**config.mk**
```make
export PLATFORM = asap7
export DESIGN_NAME = input_conditioner_array
export DESIGN_NICKNAME = d
export VERILOG_FILES = /design/src/rtl/input_conditioner_array.sv
export SDC_FILE = /design/constraint.sdc
export NUM_CORES = 1
export LEC_CHECK = 0
export BUFFER_PORTS_ARGS = -buffer_cell BUFx4_ASAP7_75t_R
export CAP_MARGIN = 20
export CORE_AREA = 0.8 0.8 7.1 13.4
export CORNER = TC
export CTS_BUF_LIST = BUFx16f_ASAP7_75t_R
export CTS_CLUSTER_SIZE = 12
export DETAILED_ROUTE_END_ITERATION = 6
export DIE_AREA = 0 0 7.9 14.2
export HOLD_SLACK_MARGIN = 10.0
export PLACE_DENSITY_LB_ADDON = 0.2
export SLEW_MARGIN = 0
export SYNTH_ARGS = -nofsm -noshare
export SYNTH_HDL_FRONTEND = slang
export SYNTH_SLANG_ARGS = --single-unit
```
**constraint.sdc**
```tcl
# times in ps, capacitances in fF
create_clock -name clk -period 207 [get_ports clk]
set_clock_uncertainty 15 [all_clocks]
set_input_delay 20.7 -clock clk [delete_from_list [all_inputs] [get_ports clk]]
set_output_delay 20.7 -clock clk [all_outputs]
set_load 3 [all_outputs]
```
**src/rtl/input_conditioner_array.sv**
```systemverilog
// rtl/input_conditioner_array.sv - multi-channel synchronizer, debouncer and edge detector
// Sticky per-channel edge flags with write-1-to-clear and a masked, registered interrupt.
`timescale 1ns/1ps
module input_conditioner_array #(
    parameter int                  CHANNELS    = 8,
    parameter int                  SYNC_STAGES = 2,
    parameter int                  WAIT_TIME   = 3,
    parameter int                  CNT_WIDTH   = 4,
    parameter logic [CHANNELS-1:0] RESET_LEVEL = '0
) (
    input  logic                clk,
    input  logic                reset,
    input  logic [CHANNELS-1:0] noisysignal,
    output logic [CHANNELS-1:0] conditioned,
    output logic [CHANNELS-1:0] positiveedge,
    output logic [CHANNELS-1:0] negativeedge,
    input  logic [CHANNELS-1:0] edge_mask,
    input  logic [CHANNELS-1:0] edge_clear,
    output logic [CHANNELS-1:0] edge_pending,
    output logic                irq
);

    localparam logic [CNT_WIDTH-1:0] WAIT_LIMIT = CNT_WIDTH'(WAIT_TIME);

    logic [CHANNELS-1:0]  sync_q [SYNC_STAGES];
    logic [CNT_WIDTH-1:0] cnt_q  [CHANNELS];
    logic [CHANNELS-1:0]  synced;
    logic [CHANNELS-1:0]  differ;
    logic [CHANNELS-1:0]  accept;

    assign synced = sync_q[SYNC_STAGES-1];

    always_ff @(posedge clk or posedge reset) begin
        if (reset) begin
            for (int s = 0; s < SYNC_STAGES; s++) begin
                sync_q[s] <= RESET_LEVEL;
            end
        end else begin
            sync_q[0] <= noisysignal;
            for (int s = 1; s < SYNC_STAGES; s++) begin
                sync_q[s] <= sync_q[s-1];
            end
        end
    end

    // A channel is accepted once it has differed for WAIT_TIME+1 consecutive cycles.
    always_comb begin
        differ = synced ^ conditioned;
        accept = '0;
        for (int i = 0; i < CHANNELS; i++) begin
            accept[i] = differ[i] && (cnt_q[i] >= WAIT_LIMIT);
        end
    end

    always_ff @(posedge clk or posedge reset) begin
        if (reset) begin
            for (int i = 0; i < CHANNELS; i++) begin
                cnt_q[i] <= '0;
            end
            conditioned  <= RESET_LEVEL;
            positiveedge <= '0;
            negativeedge <= '0;
        end else begin
            for (int i = 0; i < CHANNELS; i++) begin
                if (!differ[i] || accept[i]) begin
                    cnt_q[i] <= '0;
                end else begin
                    cnt_q[i] <= cnt_q[i] + 1'b1;
                end
            end
            conditioned  <= conditioned ^ accept;
            positiveedge <= accept & synced;
            negativeedge <= accept & ~synced;
        end
    end

    // Pulses are taken from the registered edge outputs so a clear issued while a pulse is visible loses.
    always_ff @(posedge clk or posedge reset) begin
        if (reset) begin
            edge_pending <= '0;
            irq          <= 1'b0;
        end else begin
            edge_pending <= (edge_pending & ~edge_clear) | positiveedge | negativeedge;
            irq          <= |(edge_pending & edge_mask);
        end
    end

endmodule

```
; ---- Word-level counts from Yosys, hierarchy flattened
; Cells that the tools add are included.
[classes]
addsub = 8
order_cmp = 8
n_mux = 8
bitwise_logic = 10
reduce_logical = 25
[op_table]
columns = op, count
row1 = "adder 4 x 1 -> 4 bit, second input constant", 8
row2 = bitwise AND 8 bit, 4
row3 = "greater-or-equal comparator 4 x 2 -> 1 bit, second input constant", 8
row4 = two-way mux 4 bit, 8
row5 = NOT 8 bit, 2
row6 = OR 8 bit, 2
row7 = XOR 8 bit, 2
row8 = logical AND 1 bit, 8
row9 = logical NOT 1 bit, 8
row10 = logical OR 1 bit, 8
row11 = OR reduction 8 bit, 1
[word_totals]
regBits = 81
in_bits = 26
out_inout_bits = 33
wordCells = 74

; ---- Longest topological paths before layout
; Gate-level depths: netlist (run 1).
[logic_depth]
depth_word = 4
mapped_depth = 3
depth_no_buf = 3

; ---- Worst setup path after synthesis (run 1)
; OpenSTA, ideal clock, no wires.
[synth_timing]
kind = flip-flop to flip-flop
start = register sync_q, in the netlist synced[3]
end = register cnt_q[16] in the netlist's numbering
setup_ps = 18.8
arrival_time_ps = 128.0
required_time_ps = 173.2
slack_ps = 45.2
path_stages_with_launch = 3
path_buffers = 0
synth_period_minus_slack_ps = 161.8
cell_sequence = DFFASRHQNx1 XOR2x2 AND2x2
[synth_between]
elab_chain_len = 4
elab_cells_between_ends = 5
cone_classes = mux (1) / bitwise (1) / reduce/logical (3)
[synth_lines]
columns = element, line
row1 = from (decl), 25  ; logic [CHANNELS-1:0] sync_q [SYNC_STAGES];
row2 = "from (signal, indexed assignment)", 41  ; sync_q[s] <= sync_q[s-1];
row3 = XOR 8 bit *, 48  ; differ = synced ^ conditioned;
row4 = logical NOT 1 bit / logical AND 1 bit (equally long branches), "65, 51"
row5 = logical OR 1 bit *, 65  ; if (!differ[i] || accept[i]) begin
row6 = two-way mux 4 bit *, 65
row7 = "to (signal, indexed assignment)", 68  ; cnt_q[i] <= cnt_q[i] + 1'b1;
row8 = to (decl), 26  ; logic [CNT_WIDTH-1:0] cnt_q [CHANNELS];
; Mark *: on every way between the ends. The rest lies on a longest branch, timed or not.

; ---- Worst setup path after layout (run 1)
[layout_timing]
start = register conditioned[7]
end = output conditioned[7]
[layout_rtl]
columns = element, line
row1 = from (decl), 14  ; output logic [CHANNELS-1:0] conditioned,
row2 = from (signal assigned), 71  ; conditioned <= conditioned ^ accept;
; No word-level cell between the ends.

==> metrics.md, run 1 <==
| Metric | Value |
|---|---|
| Status | finished, final reports clean |
| Core Rows | 46 |
| Fin. max-slew vios | 0 |
| CP Max Fanout | 3 |
| Sink Count | 65 |
| DRT iter0 DRCs | 34 |
| TritonCTS clock tree | built |
| GRT Util Overall | 6.93% |
| Final period util | 97.5% |
| Fin nets | 406 |
| Worst Max-Slew Pin Slew | 66.4 ps |
| CTS Buffer Depth | 2 |
| Remaining antenna violation count | 0 |
| Ports | 59 |
| Leak | 38.6 nW |
| Pwr per Cell Area | 25800 nW/um2 |
| Startpoint types | flip-flop |
| First-pass GRT wire length | 944 um |
| Placed instance count | 425 |
| Crit path capture | conditioned[7] |
| Worst hold path class | input pin to flip-flop |
| TritonCTS buffer count | 9 |
| Hold Vio Cnt, Final | 0 |
| H-Tree Depth | 3 |
| Worst reg2reg endpoint | cnt_q[20]$_DFF_PP0_ |
| Clock latency on the worst-skew pair | 47 ps |
| Synth Area per Inst | 0.175 um2 |
| R2R depth | 3 |
| Routed len/inst | 1.15 um |
| Via/cell ratio | 4.79 |
| DR DRC count | 0 |
| M2 Routed Length | 180 um |
| Fmax | 4950 MHz |
| PortBufs | 58 |
| Setup violators final | 0 |
| Synth area leaders | DFFASRHQNx1 (68%), XOR2x2 (7.0%), INVx1 (6.0%) |
| CP arrival | 166 ps |
| Final GP Congestion | 0.553 |
| Crit path from | conditioned[7]$_DFFE_PP0N_ |
| Worst R2R Start | conditioned[2]$_DFFE_PP0N_ |
| GRT overflow | 0 |
| DR pass1 iterations | 4 |
| Die ar. | 112 um2 |
| Synth Cell Area | 36.5 um2 |
| Clk Tree Root Cell | BUFx16f |
| RSZ-0062 raised after global routing | false |
| Share of layout cells above drive strength 1 | 43.6% |
| Syn Inst Count | 209 |
| Die H | 14.2 um |
| Post-synth top area share | 67.5% |
| Final Critical Period | 202 ps |
| Yosys top cell by area | DFFASRHQNx1 |
| CP required | 171 ps |
| Final Non-Filler Cells | 477 |
| Die width | 7.90 um |
| Dpl hpwl | 408 um |
| Area grow syn2layout | 48.4% |
| Routed WL | 549 um |
| Slew HR | 79.3% |
| M4 WL | 54 um |
| Largest net degree at the start of global routing | 37 |
| CTS clk-pin slew, worst paths | 10 ps |
| Setup TNS | 0 ps |
| Via count | 2284 |
| Crit. End Element | primary output |
| Max-cap check violation count | 0 |
| VDD IR-drop max | 6.91 mV |
| DR WL M3 | 282 um |
| R2R Setup Slk | 31 ps |
| Synth unique cells | 14 |
| Diode count | 0 |
| Number of global-route vias before repair | 2259 |
| Crit path kind | flip-flop to primary output |
| Initial Util | 46.9% |
| Seq/Total Area, Yosys | 67.5% |
| Core area | 77.8 um2 |
| Flops & latches, synth | 65 |
| Syn. warnings | 1 |
-- synthesized netlist by cell type, drive strengths merged --
| master | n |
|---|---|
| NAND2 | 8 |
| DFFASRHQN | 65 |
| OR4 | 1 |
| OA21 | 8 |
| NOR2 | 8 |
| OA211 | 8 |
| AO22 | 4 |
| AND2 | 16 |
| INV | 58 |
| XOR2 | 16 |
| AND3 | 16 |
| TIEHI | 1 |
-- cell families (layout without fill, tap and decap cells) --
kind of cell	Yosys count	in the layout	share of synthesized area (%)
flops	65	65	67.5
buf+inv	58	170	7.31
simple gates	49	49	11.8
compound gates	20	20	6.23
xor+xnor	16	16	7.03
other cells	1	65	0.120
-- placed cells by master (no fill, tap or decap) --
master	count
INVx1	50
OR4x1	1
BUFx3	3
BUFx16f	9
OA211x2	8
DFFASRHQNx1	65
BUFx10	1
INVx2	13
OA21x2	8
AND2x2	16
BUFx4	58
XOR2x2	16
TIEHIx1	65
AND3x1	16
NAND2x1	8
INVx3	2
NOR2x1	8
AO22x1	4
BUFx2	34
-- what timing repair did --
item                                    CTS  global route
hold buffers                             34             0
setup buffers                             0             2
endpoints found under the hold margin    29             0
endpoints found under the setup margin    0             3
resized for setup                         0             1
-- where the power goes --
group	switching [mW]	internal (mW)	total, mW	leakage, nW
logic	0.175	0.268	0.443	23.1
registers	0.0740	0.420	0.494	10.6
clock network	0.157	0.305	0.462	4.94
-- state kept, by name, summed over array words and instances (netlist names) --
| name | count |
|---|---|
| synced | 8 |
| negativeedge | 8 |
| edge_pending | 8 |
| conditioned | 8 |
| cnt_q | 16 |
| sync_q | 8 |
| irq | 1 |
| positiveedge | 8 |
-- area by class of cell --
type                    count  area (um2)
flip-flops and latches     65        24.6
clock inverters             7       0.394
clock buffers               9        2.89
tie cells                  65        2.84
inverters                  58        2.70
repair buffers             96        8.86
well taps                  92        2.68
multi-input cells          85        9.14
fillers                   379        23.6
-- worst min path at each step --
stage                    from                   endpoint  slack (ps)  cells past startpoint
2_1_floorplan  noisysignal[2]       sync_q[10]$_DFF_PP0_          -5                      0
3_3_place_gp   noisysignal[2]       sync_q[10]$_DFF_PP0_          18                      1
3_5_place_dp   noisysignal[7]       sync_q[15]$_DFF_PP0_          18                      1
4_1_cts         edge_clear[4]  edge_pending[4]$_DFF_PP0_          11                      4
5_1_grt         edge_clear[4]  edge_pending[4]$_DFF_PP0_          12                      4
6_report        edge_clear[1]  edge_pending[1]$_DFF_PP0_          12                      4
-- through the flow --
stage / setup slack [ps] / hold slack, ps / util (%) / total power, mW / cell area [um2]
after floorplan: 4.93 / -4.68 / - / 0.806 / 39.3
after global placement: 41.9 / 18.2 / 62.0 / 0.918 / 48.2
after detailed placement: 40.7 / 18.2 / 62.0 / 0.924 / 48.2
after CTS: 2.84 / 11.4 / 69.4 / 1.40 / 54.0
after global routing: 0.0672 / 12.4 / 69.6 / 1.45 / 54.2
final: 5.12 / 11.6 / 69.6 / 1.40 / 54.2
-- per-layer routing --
layer,share of wire [%],track usage (%)
M5,5.6,3.95
M7,0,0
M2,33,12.8
M3,51,14.1
M4,9.8,3.49
M6,0,0
-- worst max-delay path, cell delays in order (launching register included) --
cell and delay (ps):
DFFASRHQNx1 66, INVx1 22, BUFx4 31
Power figures use the tool's default switching activity.
==> run 2, diff against run 1 <==
--- a/config.mk
+++ b/config.mk
@@ -5,16 +5,17 @@
 export SDC_FILE = /design/constraint.sdc
 export NUM_CORES = 1
 export LEC_CHECK = 0
-export BUFFER_PORTS_ARGS = -buffer_cell BUFx4_ASAP7_75t_R
 export CAP_MARGIN = 20
 export CORE_AREA = 0.8 0.8 7.1 13.4
 export CORNER = TC
 export CTS_BUF_LIST = BUFx16f_ASAP7_75t_R
+export CTS_CLUSTER_DIAMETER = 8
 export CTS_CLUSTER_SIZE = 12
 export DETAILED_ROUTE_END_ITERATION = 6
 export DIE_AREA = 0 0 7.9 14.2
+export DONT_BUFFER_PORTS = 1
 export HOLD_SLACK_MARGIN = 10.0
-export PLACE_DENSITY_LB_ADDON = 0.2
+export PLACE_DENSITY_LB_ADDON = 0.05
 export SLEW_MARGIN = 0
 export SYNTH_ARGS = -nofsm -noshare
 export SYNTH_HDL_FRONTEND = slang
==> metrics.md, run 2 (synthesized netlist as in run 1, its figures left out) <==
| Metric | Value |
|---|---|
| DR DRC count | 0 (unchanged) |
| CTS Buffer Depth | 2 (unchanged) |
| Fin Hold WS | 5.05 ps (was 11.6 ps) |
| Area grow syn2layout | 36.8% (was 48.4%) |
| Final Non-Filler Cells | 444 (was 477) |
| TritonCTS buffer count | 9 (unchanged) |
| CTS clk-pin slew, worst paths | 10 ps (about the same) |
| TritonCTS clock tree | built (unchanged) |
| Crit path kind | flip-flop to flip-flop (was flip-flop to primary output) |
| Dpl hpwl | 382 um (was 408 um) |
| Crit path buf inv count | 3 (was 2) |
| Routed WL | 552 um (was 549 um) |
| Share of layout cells above drive strength 1 | 38.6% (was 43.6%) |
| Die H | 14.2 um (unchanged) |
| Crit. End Element | flip-flop (was primary output) |
| PortBufs | 0 (was 58) |
| Total power | 1.34 mW (was 1.40 mW) |
| Slew HR | 65.6% (was 79.3%) |
| Clock latency on the worst-skew pair | 47 ps (about the same) |
| GRT Util Overall | 6.98% (was 6.93%) |
| Die ar. | 112 um2 (unchanged) |
| Worst R2R Start | edge_pending[7]$_DFF_PP0_ (was conditioned[2]$_DFFE_PP0N_) |
| Final Critical Period | 202 ps (about the same) |
| Ports | 59 (unchanged) |
| VDD IR-drop max | 6.47 mV (was 6.91 mV) |
| Via/cell ratio | 4.86 (was 4.79) |
| Pre-CTS setup slack | 36.7 ps (was 40.7 ps) |
| Remaining antenna violation count | 0 (unchanged) |
| Placed Area | 42.2 um2 (was 48.2 um2) |
| Clk Tree Root Cell | BUFx16f (unchanged) |
| Core Rows | 46 (unchanged) |
| Hold Vio Cnt, Final | 0 (unchanged) |
| Worst Max-Slew Pin Slew | 110 ps (was 66.4 ps) |
| Slowest-stage cell, CP | DFFASRHQNx1 (unchanged) |
| Core area | 77.8 um2 (unchanged) |
| Largest net degree at the start of global routing | 34 (was 37) |
| Pwr per Cell Area | 26900 nW/um2 (was 25800 nW/um2) |
| Final GP Congestion | 0.528 (was 0.553) |
| CP Max Fanout | 2 (was 3) |
| Die width | 7.90 um (unchanged) |
| Worst hold path class | input pin to async pin (was input pin to flip-flop) |
| Post-Route Utilization | 64.1% (was 69.6%) |
| Sequential cell area | 24.6 um2 (unchanged) |
| Biggest register | cnt_q (unchanged) |
| Worst reg2reg endpoint | irq$_DFF_PP0_ (was cnt_q[20]$_DFF_PP0_) |
| Startpoint types | flip-flop (unchanged) |
| Final period util | 97.7% (was 97.5%) |
| Routed len/inst | 1.24 um (was 1.15 um) |
| Status | finished, final reports clean (unchanged) |
| CP arrival | 225 ps (was 166 ps) |
| R2R depth | 5 (was 3) |
| Sink Count | 65 (unchanged) |
| Number of global-route vias before repair | 2178 (was 2259) |
| Fillcell total | 425 (was 379) |
| DRT iter0 DRCs | 67 (was 34) |
| Placed instance count | 367 (was 425) |
| Via count | 2156 (was 2284) |
| Multi-input gate area | 9.16 um2 (was 9.14 um2) |
| Max-cap check violation count | 0 (unchanged) |
| Setup ws final | 4.86 ps (was 5.12 ps) |
| CP required | 230 ps (was 171 ps) |
| Initial Util | 46.9% (unchanged) |
| First-pass GRT wire length | 947 um (was 944 um) |
| Most frequent cells in the layout | DFFASRHQNx1 (65), TIEHIx1 (65), BUFx2 (61) (was DFFASRHQNx1 (65), TIEHIx1 (65), BUFx4 (58)) |
| DR pass1 iterations | 3 (was 4) |
| RSZ-0062 raised after global routing | false (unchanged) |
| Setup violators final | 0 (unchanged) |
| Leak | 31.6 nW (was 38.6 nW) |
| CP max stage delay | 61 ps (was 66 ps) |
| Setup TNS | 0 ps (unchanged) |
| GRT overflow | 0 (unchanged) |
| Cell mode on critical path | BUFx2 |
| Crit path cell chain | INVx2 > AO22x2 > BUFx2 > OR4x1 > BUFx2 (was INVx1 > BUFx4) |
| R2R Setup Slk | 5 ps (was 31 ps) |
| H-Tree Depth | 3 (unchanged) |
| Fin area | 49.9 um2 (was 54.2 um2) |
| Crit path from | edge_pending[7]$_DFF_PP0_ (was conditioned[7]$_DFFE_PP0N_) |
| Fmax | 4950 MHz (about the same) |
| Fin. max-slew vios | 0 (unchanged) |
| Fin nets | 373 (was 406) |
| Diode count | 0 (unchanged) |
| Max reg flops | 16 (unchanged) |
| CP delay by family, top | flip-flops (unchanged) |
## run 2: changes by cell type in the layout (fill, tap and decap cells not counted)
cell	previous run	this run
AO22x2	0	1
BUFx10	1	0
BUFx4	58	0
BUFx3	3	2
INVx2	13	14
INVx3	2	1
AO22x1	4	3
BUFx2	34	61
## run 2: timing repair
| item | in CTS | in global routing |
|---|---|---|
| gates resized for setup | 0 | 1 |
| hold buffers | 61 | 0 |
| endpoints found under the setup margin | 0 | 1 |
| setup buffers | 0 | 0 |
| endpoints found under the hold margin | 82 | 0 |
## run 2: worst max path at each step
stage | end | slack [ps] | cells after the start
floorplan | cnt_q[0]$_DFF_PP0_ | 5 | 1
global placement | irq$_DFF_PP0_ | 37 | 3
detailed placement | irq$_DFF_PP0_ | 37 | 3
CTS | irq$_DFF_PP0_ | 6 | 5
global route | irq$_DFF_PP0_ | 0.6 | 5
finish | irq$_DFF_PP0_ | 5 | 5
## run 2: final cells by class
cell class | count | share of cell area [%]
Inverter | 58 | 5.38
Tap cell | 92 | 5.38
Multi-Input combinational cell | 85 | 18.3
Tie cell | 65 | 5.70
Timing Repair Buffer | 63 | 9.26
Sequential cell | 65 | 49.4
Clock inverter | 7 | 0.789
Clock buffer | 9 | 5.78
## run 2: worst register-to-register path, stage by stage, from the launching register on
cell         delay [ps]
DFFASRHQNx1          61
INVx2                17
AO22x2               29
BUFx2                19
OR4x1                35
BUFx2                20
## run 2: metal layers
layer,global-route usage (%),up-vias,routed length [um]
M4,3.99,34,59
M1,-,832,-
M3,14.5,109,294
M6,0,0,0
M5,3.76,0,33
M2,12.3,1181,164
M7,0,-,0
## run 2: power breakdown
group          switching, mW  internal [mW]
clock                  0.158          0.304
combinational          0.169          0.215
sequential            0.0752          0.420
==> run 3, diff against run 2 <==
--- a/config.mk
+++ b/config.mk
@@ -5,14 +5,15 @@
 export SDC_FILE = /design/constraint.sdc
 export NUM_CORES = 1
 export LEC_CHECK = 0
+export ABC_AREA = 1
 export CAP_MARGIN = 20
-export CORE_AREA = 0.8 0.8 7.1 13.4
+export CORE_AREA = 0.8 0.8 6.9 13
 export CORNER = TC
 export CTS_BUF_LIST = BUFx16f_ASAP7_75t_R
 export CTS_CLUSTER_DIAMETER = 8
 export CTS_CLUSTER_SIZE = 12
 export DETAILED_ROUTE_END_ITERATION = 6
-export DIE_AREA = 0 0 7.9 14.2
+export DIE_AREA = 0 0 7.7 13.8
 export DONT_BUFFER_PORTS = 1
 export HOLD_SLACK_MARGIN = 10.0
 export PLACE_DENSITY_LB_ADDON = 0.05
==> metrics.md, run 3 <==
| Metric | Value |
|---|---|
| Leak | 34.4 nW (was 31.6 nW) |
| Remaining antenna violation count | 0 (unchanged) |
| Crit path from | edge_pending[4]$_DFF_PP0_ (was edge_pending[7]$_DFF_PP0_) |
| Total power | 1.36 mW (was 1.34 mW) |
| GRT overflow | 0 (unchanged) |
| Ports | 59 (unchanged) |
| DR WL M3 | 281 um (was 294 um) |
| Hold Vio Cnt, Final | 0 (unchanged) |
| Syn. warnings | 1 (unchanged) |
| Share of layout cells above drive strength 1 | 37.7% (was 38.6%) |
| Placed instance count | 382 (was 367) |
| Commonest non-fill, non-tap cell in the layout | BUFx2 |
| Yosys top cell by area | DFFASRHQNx1 (unchanged) |
| Hold Crit Start | edge_clear[4] |
| Area grow syn2layout | 35.7% (was 36.8%) |
| Final Non-Filler Cells | 464 (was 444) |
| Post-synth ARST share | 100% (unchanged) |
| Final period util | 95.4% (was 97.7%) |
| Synth Cell Area | 38.7 um2 (was 36.5 um2) |
| Largest net degree at the start of global routing | 25 (was 34) |
| Most frequent cells in the layout | BUFx2 (66), DFFASRHQNx1 (65), TIEHIx1 (65) (was DFFASRHQNx1 (65), TIEHIx1 (65), BUFx2 (61)) |
| Pwr per Cell Area | 25800 nW/um2 (was 26900 nW/um2) |
| Fmax | 5070 MHz (was 4950 MHz) |
| Fin. max-slew vios | 0 (unchanged) |
| CP required | 217 ps (was 230 ps) |
| Flops & latches, synth | 65 (unchanged) |
| M2 Routed Length | 188 um (was 164 um) |
| DRT iter0 DRCs | 44 (was 67) |
| Fin nets | 395 (was 373) |
| Routed WL | 558 um (was 552 um) |
| Max-cap check violation count | 0 (unchanged) |
| M4 WL | 65 um (was 59 um) |
| TritonCTS buffer count | 9 (unchanged) |
| Final GP Congestion | 0.538 (was 0.528) |
| Most common cell in the netlist | DFFASRHQNx1 (unchanged) |
| H-Tree Depth | 3 (unchanged) |
| Final Critical Period | 197 ps (was 202 ps) |
| Sink Count | 65 (unchanged) |
| Biggest register | cnt_q (unchanged) |
| Diode count | 0 (unchanged) |
| Synth unique cells | 16 (was 14) |
| Core Rows | 45 (was 46) |
| DR DRC count | 0 (unchanged) |
| Routed len/inst | 1.20 um (was 1.24 um) |
| Post-synth top cells | DFFASRHQNx1 (65), INVx1 (38), AND2x2 (22), NOR2x1 (22), AND3x1 (16) (was DFFASRHQNx1 (65), INVx1 (50), AND2x2 (16), AND3x1 (16), XOR2x2 (16)) |
| Worst R2R Start | edge_pending[4]$_DFF_PP0_ (was edge_pending[7]$_DFF_PP0_) |
| DR pass1 iterations | 5 (was 3) |
| Startpoint types | flip-flop (unchanged) |
| Synth Area per Inst | 0.172 um2 (was 0.175 um2) |
| Number of global-route vias before repair | 2269 (was 2178) |
| Via count | 2266 (was 2156) |
| Setup ws final | 9.61 ps (was 4.86 ps) |
| Slew HR | 79.3% (was 65.6%) |
| Post_cts resized | 0 (unchanged) |
| Clk Tree Root Cell | BUFx16f (unchanged) |
| Seq/Total Area, Yosys | 63.6% (was 67.5%) |
| Status | finished, final reports clean (unchanged) |
| CTS Buffer Depth | 2 (unchanged) |
| PortBufs | 0 (unchanged) |
| Syn Inst Count | 225 (was 209) |
| Worst hold path class | input pin to flip-flop (was input pin to async pin) |
| Via/cell ratio | 4.88 (was 4.86) |
| Die width | 7.70 um (was 7.90 um) |
| GRT Util Overall | 7.33% (was 6.98%) |
| Dpl hpwl | 389 um (was 382 um) |
| Worst Max-Slew Pin Slew | 66.4 ps (was 110 ps) |
| CP arrival | 208 ps (was 225 ps) |
| CTS clk-pin slew, worst paths | 10 ps (about the same) |
| Synth area leaders | DFFASRHQNx1 (64%), AND2x2 (5.0%), NOR2x1 (5.0%) (was DFFASRHQNx1 (68%), XOR2x2 (7.0%), INVx1 (6.0%)) |
| Crit. End Element | flip-flop (unchanged) |
| Post-synth top area share | 63.6% (was 67.5%) |
| Crit path kind | flip-flop to flip-flop (unchanged) |
| Pre-CTS setup slack | 29.9 ps (was 36.7 ps) |
| Die H | 13.8 um (was 14.2 um) |
| Die ar. | 106 um2 (was 112 um2) |
| RSZ-0062 raised after global routing | false (unchanged) |
| Setup violators final | 0 (unchanged) |
| Setup TNS | 0 ps (unchanged) |
| Initial Util | 52.7% (was 46.9%) |
| CP Max Fanout | 2 (unchanged) |
| Clock latency on the worst-skew pair | 46 ps (was 47 ps) |
| Core area | 73.5 um2 (was 77.8 um2) |
| First-pass GRT wire length | 974 um (was 947 um) |
| VDD IR-drop max | 8.04 mV (was 6.47 mV) |
| Post-synth top flop | DFFASRHQNx1 (unchanged) |
| Max reg flops | 16 (unchanged) |
| TritonCTS clock tree | built (unchanged) |
==> run 3: cell count changes in the layout (fill, tap and decap cells not counted), moves of 10 or more <==
| cell | before | now |
|---|---|---|
| INVx1 | 50 | 40 |
| XOR2x2 | 16 | 2 |
| NOR2x2 | 0 | 10 |
| NAND2x2 | 0 | 10 |
| NOR2x1 | 8 | 22 |
==> run 3: critical path, stage by stage, from the launching register on <==
cell and delay, ps:
DFFASRHQNx1 72, INVx4 20, NAND2x2 12, NAND2x2 15, NOR2x2 11, BUFx2 21
NAND2x2 9
==> run 3: area by class of cell <==
class / instances / area, um2
sequential: 65 / 24.6
fill: 380 / 20.9
multi-input combinational: 107 / 11.4
timing repair buffer: 69 / 5.13
clock buffer: 9 / 2.89
tie: 65 / 2.84
inverter: 52 / 2.64
tap: 90 / 2.62
clock inverter: 7 / 0.365
==> run 3: metrics by stage <==
step / util [%] / instance area, um2 / hold slack, ps
floorplan: - / 41.5 / -4.68
global placement: 60.6 / 44.5 / -4.64
detailed placement: 60.6 / 44.5 / -4.64
CTS: 71.5 / 52.6 / 10.4
global route: 71.5 / 52.6 / 11.8
finish: 71.5 / 52.6 / 11.9
==> run 3: cells by family after synthesis <==
logic type	after synthesis	synth area share [%]
simple gates	88	22.9
flops	65	63.6
buf+inv	52	6.77
xor+xnor	10	4.44
compound gates	9	2.18
other cells	1	0.113
==> run 3: timing repair <==
item | 4_1_cts | 5_1_grt
hold endpoints to repair | 79 | 0
hold buffers | 66 | 0
setup buffers | 0 | 0
==> run 3: layer usage <==
| layer | global-route usage, % | vias up | share of wire, % |
|---|---|---|---|
| M5 | 3.15 | 0 | 3.9 |
| M3 | 14.2 | 128 | 50 |
| M2 | 14.8 | 1238 | 34 |
| M4 | 4.34 | 31 | 12 |
| M7 | 0 | - | 0 |
| M1 | - | 869 | - |
| M6 | 0 | 0 | 0 |
==> run 3: path summary, 6_finish.rpt <==
| kind | endpoint | slack [ps] | depth (start not counted) |
|---|---|---|---|
| worst max register to register | irq$_DFF_PP0_ | 10 | 6 |
| max in group asynchronous | negativeedge[6]$_DFF_PP0_ | 118 | 5 |
| worst max-delay path | irq$_DFF_PP0_ | 10 | 6 |
| min in group asynchronous | synced[2]$_DFF_PP0_ | 26 | 5 |
| worst min-delay path | edge_pending[4]$_DFF_PP0_ | 12 | 4 |
| worst min register to register | synced[2]$_DFF_PP0_ | 29 | 1 |
==> run 3: power by group <==
group          switching [mW]  leakage (nW)  internal [mW]
registers               0.105          10.4          0.414
logic                   0.191          19.0          0.189
clock network           0.154          4.89          0.304
